**src/rtl/match_pkg.sv**
```systemverilog
// match_pkg: shared types, default widths and helpers for match_run_logger.
//   state_t    : logger FSM encoding {IDLE, RUN}
//   RUN_W_DEF  : default run-length field width
//   CNT_W_DEF  : default run/drop counter width
//   TS_W_DEF   : default timestamp width (MATCH_RUN_TIMESTAMP_EN builds)
//   sat_inc    : saturating increment for fields up to 32 bits wide
package match_pkg;

  typedef enum logic {
    IDLE = 1'b0,
    RUN  = 1'b1
  } state_t;

  localparam int RUN_W_DEF = 8;
  localparam int CNT_W_DEF = 16;
  localparam int TS_W_DEF  = 16;

  // Increments v unless it already holds the all-ones value of a
  // 'bits'-wide field; callers cast the result back to their width.
  function automatic logic [31:0] sat_inc(input logic [31:0] v,
                                          input int unsigned bits);
    logic [32:0] max;
    max = (33'd1 << bits) - 33'd1;
    return (v >= max[31:0]) ? v : v + 32'd1;
  endfunction

endpackage

```
**src/rtl/match_rec_fifo.sv**
```systemverilog
// match_rec_fifo: synchronous record FIFO for match_run_logger.
// Ports:
//   clk, rst_n : clock, asynchronous active-low reset
//   i_clear    : synchronous flush (pointers and storage to zero)
//   i_push     : write i_data (accepted when not full, or full with a pop)
//   i_data     : record to write
//   i_pop      : advance head (ignored when empty)
//   o_full     : DEPTH records held
//   o_empty    : no records held
//   o_head     : record at the read pointer
// Pointers carry one extra wrap bit so full/empty are decoded from the MSB
// and the low index bits; DEPTH must be a power of two, >= 2.
module match_rec_fifo #(
  parameter int W     = 8,
  parameter int DEPTH = 4
) (
  input  logic         clk,
  input  logic         rst_n,
  input  logic         i_clear,
  input  logic         i_push,
  input  logic [W-1:0] i_data,
  input  logic         i_pop,
  output logic         o_full,
  output logic         o_empty,
  output logic [W-1:0] o_head
);

  localparam int AW = $clog2(DEPTH);

  logic [W-1:0] r_mem [DEPTH];
  logic [AW:0]  r_wptr;
  logic [AW:0]  r_rptr;
  logic         w_do_pop;
  logic         w_do_push;

  assign o_empty = (r_wptr == r_rptr);
  assign o_full  = (r_wptr[AW] != r_rptr[AW]) &&
                   (r_wptr[AW-1:0] == r_rptr[AW-1:0]);
  assign o_head  = r_mem[r_rptr[AW-1:0]];

  // When full, the write slot equals the head slot; the head is read out
  // before this edge overwrites it, so push-with-pop at full is safe.
  assign w_do_pop  = i_pop && !o_empty;
  assign w_do_push = i_push && (!o_full || w_do_pop);

  always_ff @(posedge clk or negedge rst_n) begin
    if (!rst_n) begin
      r_wptr <= '0;
      r_rptr <= '0;
      for (int unsigned i = 0; i < DEPTH; i++) r_mem[i] <= '0;
    end else if (i_clear) begin
      r_wptr <= '0;
      r_rptr <= '0;
      for (int unsigned i = 0; i < DEPTH; i++) r_mem[i] <= '0;
    end else begin
      if (w_do_push) begin
        r_mem[r_wptr[AW-1:0]] <= i_data;
        r_wptr                <= r_wptr + 1'b1;
      end
      if (w_do_pop) r_rptr <= r_rptr + 1'b1;
    end
  end

endmodule

```
**src/rtl/match_run_logger.sv**
```systemverilog
// match_run_logger: measures each contiguous high run of match_in and
// queues one run-length record per completed run, with saturating counts.
// Optional feature macro: MATCH_RUN_TIMESTAMP_EN (adds TS_W, rec_ts).
// Ports:
//   clk        : rising-edge clock
//   reset      : asynchronous active-low reset
//   clear      : synchronous clear of all state, active-high
//   match_in   : detector Out, sampled every edge
//   busy       : high while a run is measured
//   rec_valid  : record FIFO non-empty
//   rec_ready  : consumer accepts head record
//   rec_len    : run length of head record
//   run_count  : completed runs (including dropped), saturating
//   drop_count : records lost to a full FIFO, saturating
//   overflow   : sticky, set on first drop
//   rec_ts     : (MATCH_RUN_TIMESTAMP_EN) run start timestamp of head record
module match_run_logger
  import match_pkg::*;
#(
  parameter int RUN_W = RUN_W_DEF,
  parameter int CNT_W = CNT_W_DEF,
  parameter int DEPTH = 4
`ifdef MATCH_RUN_TIMESTAMP_EN
  , parameter int TS_W = TS_W_DEF
`endif
) (
  input  logic             clk,
  input  logic             reset,
  input  logic             clear,
  input  logic             match_in,
  output logic             busy,
  output logic             rec_valid,
  input  logic             rec_ready,
  output logic [RUN_W-1:0] rec_len,
  output logic [CNT_W-1:0] run_count,
  output logic [CNT_W-1:0] drop_count,
  output logic             overflow
`ifdef MATCH_RUN_TIMESTAMP_EN
  , output logic [TS_W-1:0] rec_ts
`endif
);

`ifdef MATCH_RUN_TIMESTAMP_EN
  localparam int REC_W = RUN_W + TS_W;
`else
  localparam int REC_W = RUN_W;
`endif

  state_t           r_state;
  logic [RUN_W-1:0] r_len;
  // Completed run waiting one cycle before entering the FIFO.
  logic             r_commit;
  logic [RUN_W-1:0] r_commit_len;
  logic [CNT_W-1:0] r_run_count;
  logic [CNT_W-1:0] r_drop_count;
  logic             r_overflow;

  logic             w_full;
  logic             w_empty;
  logic             w_pop;
  logic             w_drop;
  logic [REC_W-1:0] w_push_data;
  logic [REC_W-1:0] w_head;

`ifdef MATCH_RUN_TIMESTAMP_EN
  logic [TS_W-1:0]  r_ts;
  logic [TS_W-1:0]  r_run_ts;
  logic [TS_W-1:0]  r_commit_ts;

  // Free-running timestamp; only reset stops it, clear does not.
  always_ff @(posedge clk or negedge reset) begin
    if (!reset) r_ts <= '0;
    else        r_ts <= r_ts + 1'b1;
  end

  assign w_push_data = {r_commit_ts, r_commit_len};
  assign rec_ts      = w_head[REC_W-1:RUN_W];
`else
  assign w_push_data = r_commit_len;
`endif

  assign w_pop  = !w_empty && rec_ready;
  assign w_drop = r_commit && w_full && !w_pop;

  always_ff @(posedge clk or negedge reset) begin
    if (!reset) begin
      r_state      <= IDLE;
      r_len        <= '0;
      r_commit     <= 1'b0;
      r_commit_len <= '0;
      r_run_count  <= '0;
      r_drop_count <= '0;
      r_overflow   <= 1'b0;
`ifdef MATCH_RUN_TIMESTAMP_EN
      r_run_ts     <= '0;
      r_commit_ts  <= '0;
`endif
    end else if (clear) begin
      r_state      <= IDLE;
      r_len        <= '0;
      r_commit     <= 1'b0;
      r_commit_len <= '0;
      r_run_count  <= '0;
      r_drop_count <= '0;
      r_overflow   <= 1'b0;
    end else begin
      r_commit <= 1'b0;
      case (r_state)
        IDLE: begin
          if (match_in) begin
            r_state <= RUN;
            r_len   <= RUN_W'(1);
`ifdef MATCH_RUN_TIMESTAMP_EN
            r_run_ts <= r_ts;
`endif
          end
        end
        RUN: begin
          if (match_in) begin
            r_len <= RUN_W'(sat_inc(32'(r_len), RUN_W));
          end else begin
            r_commit     <= 1'b1;
            r_commit_len <= r_len;
`ifdef MATCH_RUN_TIMESTAMP_EN
            r_commit_ts  <= r_run_ts;
`endif
            r_state      <= IDLE;
            r_len        <= '0;
          end
        end
        default: begin
          r_state <= IDLE;
          r_len   <= '0;
        end
      endcase

      if (r_commit) begin
        r_run_count <= CNT_W'(sat_inc(32'(r_run_count), CNT_W));
        if (w_drop) begin
          r_drop_count <= CNT_W'(sat_inc(32'(r_drop_count), CNT_W));
          r_overflow   <= 1'b1;
        end
      end
    end
  end

  match_rec_fifo #(
    .W     (REC_W),
    .DEPTH (DEPTH)
  ) u_fifo (
    .clk     (clk),
    .rst_n   (reset),
    .i_clear (clear),
    .i_push  (r_commit),
    .i_data  (w_push_data),
    .i_pop   (w_pop),
    .o_full  (w_full),
    .o_empty (w_empty),
    .o_head  (w_head)
  );

  assign busy       = (r_state == RUN);
  assign rec_valid  = !w_empty;
  assign rec_len    = w_head[RUN_W-1:0];
  assign run_count  = r_run_count;
  assign drop_count = r_drop_count;
  assign overflow   = r_overflow;

endmodule
```
**config.mk**
```make
export PLATFORM = asap7
export DESIGN_NAME = match_run_logger
export DESIGN_NICKNAME = d
export VERILOG_FILES = /design/src/rtl/match_pkg.sv /design/src/rtl/match_rec_fifo.sv /design/src/rtl/match_run_logger.sv
export SDC_FILE = /design/constraint.sdc
export NUM_CORES = 1
export LEC_CHECK = 0
export BUFFER_PORTS_ARGS = -buffer_cell BUFx2_ASAP7_75t_R
export CAP_MARGIN = 10
export CELL_PAD_IN_SITES_DETAIL_PLACEMENT = 1
export CELL_PAD_IN_SITES_GLOBAL_PLACEMENT = 2
export CORE_MARGIN = 1.2
export CORE_UTILIZATION = 45
export CORNER = TC
export CTS_CLUSTER_SIZE = 30
export DETAILED_ROUTE_END_ITERATION = 16
export HOLD_SLACK_MARGIN = 10.0
export PLACE_DENSITY_LB_ADDON = 0.1
export SYNTH_ARGS = -nofsm -noshare
export SYNTH_HDL_FRONTEND = slang
export SYNTH_SLANG_ARGS = --single-unit
```
**constraint.sdc**
```tcl
# times in ps, capacitances in fF
create_clock -name clk -period 790 [get_ports clk]
set_clock_uncertainty 20 [all_clocks]
set_input_delay 158 -clock clk [delete_from_list [all_inputs] [get_ports clk]]
set_output_delay 158 -clock clk [all_outputs]
set_load 10 [all_outputs]
```
==> results.json, run 1 <==
{
  "relSlewSlack_pct": 26.7,
  "cp_data_required_time_ps": 612,
  "numCtsBuffers": 9,
  "rsz0062_at_grt": "no",
  "diodes": 0,
  "place.detailed.hpwl_mm": 1.05,
  "dieArea_sq_um": 227,
  "routedLengthm2_microns": 590,
  "area_growth_pct": 13.4,
  "synthDistinctLibCells": 34,
  "setup_viol": 0,
  "boundaryPins": 48,
  "wl_m4_microns": 95,
  "async_flop_share_pct": 100,
  "startpoint_type": "flop",
  "endpoint_kind": "primary output",
  "max_freq_mhz": 1660,
  "die_x_microns": 15.1,
  "initial_utilization_pct": 46.2,
  "status": "finished, final reports clean",
  "worst_pin_slew_ps": 234,
  "min_period_ps": 602,
  "ys_seq_area_share_pct": 46.7,
  "hold_path_class": "flop to flop",
  "die_y_microns": 15.1,
  "drv_slew": 0,
  "drt_first_iter_violations": 144,
  "cts_setup_buffers": 0,
  "core.rowCount": 46,
  "routed_wl_mm": 1.48,
  "syn_inst": 492,
  "period_share_pct": 76.2,
  "place_area_sq_um": 80.2,
  "peakVddDrop_mv": 0.695,
  "worstSkewPairLatency_ps": 66,
  "place.gp.congestion": 0.545,
  "cts_hold_buf": 0,
  "p_leak_nw": 57.6,
  "hold-worst-slack_ps": 36.3,
  "powerDensity_nw_per_um2": 2170,
  "portBuffers": 47,
  "grt_max_degree": 73,
  "track_usage_pct": 8.12,
  "dr_wl_m3_microns": 753,
  "drc": 0,
  "vias": 5017,
  "netlist_area_sq_um": 72.2,
  "drv_cap": 0,
  "overflow": 0,
  "crit_path_max_fanout": 28,
  "drt-vias-per-instance": 7.06,
  "cts_buffer_depth": 2,
  "cts_tree": "built",
  "core_sq_um": 156,
  "cts_sinks": 89,
  "drtPass1Iterations": 3,
  "clk_pin_slew_ps": 26,
  "ys_seq_elements": 89,
  "grt_pass1_wl_mm": 2.39,
  "htree_levels": 3,
  "cts-root-buf": "BUFx4",
  "hold_viol_final": 0,
  "wl_per_cell_microns": 2.08,
  "ys.warnings.count": 1,
  "post_cts_resized": 0,
  "ant_nets": 0,
  "grt_pass1_vias": 4865,
  "fin_area_sq_um": 81.9,
  "nNetsFinal": 619,
  "synthFlopType": "DFFASRHQNx1",
  "worstPathArrival_ps": 424,
  "worstSetupPathType": "flop to primary output",
  "drive_gt1_share_pct": 23.3,
  "avgSynthCellArea_sq_um": 0.147,
  "final.setup.tns_ps": 0
}
==> cell usage in the layout, fill, tap and decap left out, drive strengths merged <==
cell type	count
NAND2	20
OR2	12
NOR2	17
OA21	18
NOR3	2
BUF	61
AO21	49
AND4	3
XNOR2	11
OR3	27
TIEHI	89
OAI21	15
AO32	2
INV	66
AND3	29
AOI211	17
XOR2	3
OR5	7
OR4	15
AND5	1
AOI21	29
AOI221	1
AND2	14
DFFASRHQN	89
OAI22	10
OA211	12
==> Yosys cell counts, drive strengths merged, types with 14 or more instances <==
| cell | n | area (sq um) |
|---|---|---|
| AO21 | 49 | 4.39 |
| OAI21 | 15 | 1.75 |
| OR3 | 27 | 2.36 |
| AND2 | 14 | 1.22 |
| INV | 62 | 2.71 |
| AND3 | 29 | 2.55 |
| NAND2 | 20 | 1.87 |
| DFFASRHQN | 89 | 33.7 |
| NOR2 | 17 | 1.49 |
| OA21 | 18 | 1.84 |
| AOI211 | 17 | 2.97 |
| BUF | 26 | 2.14 |
| AOI21 | 29 | 3.38 |
| OR4 | 15 | 1.55 |
==> layout make-up <==
type	count	area, sq um
Clock buffer	12	1.37
Sequential cell	89	33.7
Tap cell	92	2.68
Fill cell	1131	74.4
Timing Repair Buffer	49	3.62
Multi-Input combinational cell	314	33.5
Clock inverter	4	0.306
Inverter	62	2.71
Tie cell	89	3.89
==> final timing paths <==
check,startpoint,cells past startpoint,endpoint,slack (ps)
worst max-delay path,u_fifo.r_rptr[1],4,rec_len[1],188
worst min-delay path,u_fifo.r_mem[15],1,u_fifo.r_mem[15],36
worst max register to register,u_fifo.r_rptr[1],5,u_fifo.r_mem[29],325
worst min register to register,u_fifo.r_mem[15],1,u_fifo.r_mem[15],36
max in group asynchronous,reset,2,overflow,541
min in group asynchronous,reset,1,u_fifo.r_mem[27],68
==> kinds of logic after synthesis <==
family	Yosys count	share of synthesized area, %
AOI/OAI and AO/OA	153	24.4
xor gates and xnor gates	14	3.15
other	1	0.0606
and+or+nand+nor	147	18.9
DFF	89	46.7
buffers and inverters	88	6.73
==> power breakdown <==
part,switching [W],internal (W),leakage (nW)
logic,0.0000168,0.00000619,43.1
clock network,0.0000458,0.0000334,2.02
registers,0.00000197,0.0000737,12.6
total,0.0000646,0.000113,57.6
==> state kept, by name, summed over array words and instances (netlist names) <==
register and cells:
overflow 1, u_fifo.r_wptr 3, u_fifo.r_mem 32, drop_count 16
r_commit 1, run_count 16, u_fifo.r_rptr 3, r_commit_len 8
r_len 8, busy 1
==> critical path, cell delays in order, from the launching register on <==
cell and delay (ps):
DFFASRHQNx1 155, INVx1 106, OAI21x1 30, AO21x1 24
BUFx2 38
==> metal layers <==
metal / GRT usage, % / up-vias / part of all wire (%)
M5: 2.55 / 0 / 2.7
M3: 16.6 / 204 / 51
M4: 1.77 / 42 / 6.4
M1: - / 1857 / -
M2: 18.7 / 2914 / 40
M7: 0 / - / 0
M6: 0 / 0 / 0
==> per-stage QoR <==
| stage | setup slack (ps) | cells | total power (W) | utilization, % |
|---|---|---|---|---|
| after global placement | 267 | 695 | 0.000101 | 51.3 |
| after floorplan | 401 | 580 | 0.0000963 | - |
| after global routing | 169 | 711 | 0.000185 | 52.4 |
| after CTS | 188 | 711 | 0.000179 | 52.4 |
| final | 188 | 711 | 0.000178 | 52.4 |
| after detailed placement | 262 | 695 | 0.000101 | 51.3 |
Note: power is estimated with default switching activity, not from simulation.
==> run 2: changes to the inputs <==
- CORE_UTILIZATION: 45 -> 41
- clock period: 790 -> 560 ps (I/O delays scaled with it)
==> run 2 against run 1 <==
Effect of this change: via count shrank 0.66%; cell area rose by 0.53%; critical path depth did not move; first-iteration DRC count is 13% lower; worst hold slack better by 0.14 ps; global-route usage is 0.45 points lower.
==> results.json, run 2 (synthesis results as in run 1) <==
{
  "vias": 4984,
  "endpoint_kind": "primary output",
  "r2r_slack_ps": 158,
  "rr_endpoint": "u_fifo.r_mem[25]",
  "drive_gt1_share_pct": 23.4,
  "wl_per_cell_microns": 2.08,
  "core_sq_um": 171,
  "drv_cap": 0,
  "min_period_ps": 486,
  "use_m4_pct": 1.97,
  "cts_tree": "built",
  "period_share_pct": 86.9,
  "hold_path_class": "flop to flop",
  "cts_hold_buf": 0,
  "cts_setup_buffers": 0,
  "reg2reg_from": "u_fifo.r_rptr[0]",
  "cts_sinks": 89,
  "use_m3_pct": 14.1,
  "relSlewSlack_pct": 35.1,
  "layout.cells.non_filler": 716,
  "startpoint": "u_fifo.r_rptr[0]",
  "grt_pass1_wl_mm": 2.45,
  "worst_pin_slew_ps": 208,
  "boundaryPins": 48,
  "r2r_cells": 5,
  "place.gp.congestion": 0.548,
  "crit_path_max_fanout": 13,
  "hold_viol_final": 0,
  "die_y_microns": 15.7,
  "core.rowCount": 48,
  "place.detailed.hpwl_mm": 1.05,
  "diodes": 0,
  "worstPathArrival_ps": 354,
  "portBuffers": 47,
  "gr-max-usage-layer": "M2",
  "grt_util_m2_pct": 19.7,
  "place_inst": 701,
  "drtPass1Iterations": 3,
  "drt-vias-per-instance": 6.96,
  "cts_buffer_depth": 2,
  "drv_slew": 0,
  "status": "finished, final reports clean",
  "initial_utilization_pct": 42.3,
  "drt_first_iter_violations": 126,
  "routed_wl_mm": 1.49,
  "power_w": 0.000257,
  "max_freq_mhz": 2060,
  "powerDensity_nw_per_um2": 3120,
  "largest_register": "u_fifo.r_mem",
  "fillers": 1134,
  "peakVddDrop_mv": 1.50,
  "overflow": 0,
  "startpoint_type": "flop",
  "p_leak_nw": 58.4,
  "die_x_microns": 15.7,
  "worstSetupPathType": "flop to primary output",
  "clk_pin_slew_ps": 29,
  "track_usage_pct": 7.67,
  "drc": 0,
  "cp_slowest_cell": "DFFASRHQNx1",
  "dieArea_sq_um": 245,
  "cp-endpoint": "rec_len[4]",
  "largest_reg_flops": 32,
  "ant_nets": 0,
  "worstSkewPairLatency_ps": 65,
  "numCtsBuffers": 9,
  "final.setup.tns_ps": 0,
  "cts-root-buf": "BUFx4",
  "setup_viol": 0,
  "post_cts_resized": 0,
  "critPathMaxStageDelay_ps": 111,
  "cp_data_required_time_ps": 428,
  "nNetsFinal": 621,
  "rsz0062_at_grt": "no",
  "grt_max_degree": 50,
  "grt_pass1_vias": 4781,
  "area_growth_pct": 14.0,
  "crit_path_cell_trace": "INVx1 -> OA211x2 -> AO21x1 -> BUFx2",
  "htree_levels": 3,
  "layout.cells.most_common_list": "DFFASRHQNx1 (89), TIEHIx1 (89), INVx1 (62)"
}
## run 2: changes by cell type in the layout (fill, tap and decap cells not counted)
cell	before	now
INVx5	0	1
INVx3	3	1
BUFx3	3	4
BUFx6f	0	1
BUFx10	1	2
BUFx2	47	46
## run 2: metal layers
metal | share of wire [%] | vias to the layer above | wire length [microns]
M7 | 0 | - | 0
M6 | 0 | 0 | 0
M5 | 2.1 | 0 | 31
M4 | 5.2 | 31 | 77
M3 | 46 | 179 | 691
M2 | 46 | 2913 | 691
M1 | - | 1861 | -
## run 2: power by group
| group | internal [W] | switching, W |
|---|---|---|
| Sequential | 0.000104 | 0.00000260 |
| Combinational | 0.00000873 | 0.0000241 |
| Clock | 0.0000526 | 0.0000650 |
| Total | 0.000165 | 0.0000917 |
## run 2: area by class of cell
type | instances | area, sq um | share of cell area, %
tap | 96 | 2.80 | 3.40
tie | 89 | 3.89 | 4.73
clock buffer | 12 | 1.50 | 1.82
clock inverter | 3 | 0.262 | 0.319
sequential | 89 | 33.7 | 41.0
inverter | 62 | 2.71 | 3.29
multi-input combinational | 314 | 33.5 | 40.8
timing repair buffer | 51 | 3.85 | 4.68
## run 2: how the worst min path moves through the flow
stage / startpoint / end / slack, ps / cells after the start
finish: u_fifo.r_mem[11] / u_fifo.r_mem[11] / 36 / 1
global route: u_fifo.r_mem[15] / u_fifo.r_mem[15] / 38 / 1
CTS: u_fifo.r_mem[11] / u_fifo.r_mem[11] / 36 / 1
detailed placement: u_fifo.r_mem[11] / u_fifo.r_mem[11] / 38 / 1
global placement: u_fifo.r_mem[9] / u_fifo.r_mem[9] / 37 / 1
floorplan: u_fifo.r_mem[15] / u_fifo.r_mem[15] / 35 / 1
## run 2: worst max-delay path: cells and delay by family, from the launching register on
family | cells | cell delay [ps]
DFF | 1 | 111
buffers and inverters | 2 | 93
AOI/OAI and AO/OA | 2 | 83
## run 2: per-stage QoR
| stage | setup slack (ps) | cell area, sq um | util [%] | hold slack [ps] |
|---|---|---|---|---|
| after floorplan | 217 | 76.0 | - | 34.6 |
| after global placement | 127 | 80.5 | 47.2 | 37.2 |
| after detailed placement | 128 | 80.5 | 47.2 | 37.8 |
| after CTS | 70.3 | 82.3 | 48.2 | 36.5 |
| after global routing | 58.5 | 82.3 | 48.2 | 37.7 |
| final | 73.6 | 82.3 | 48.2 | 36.4 |
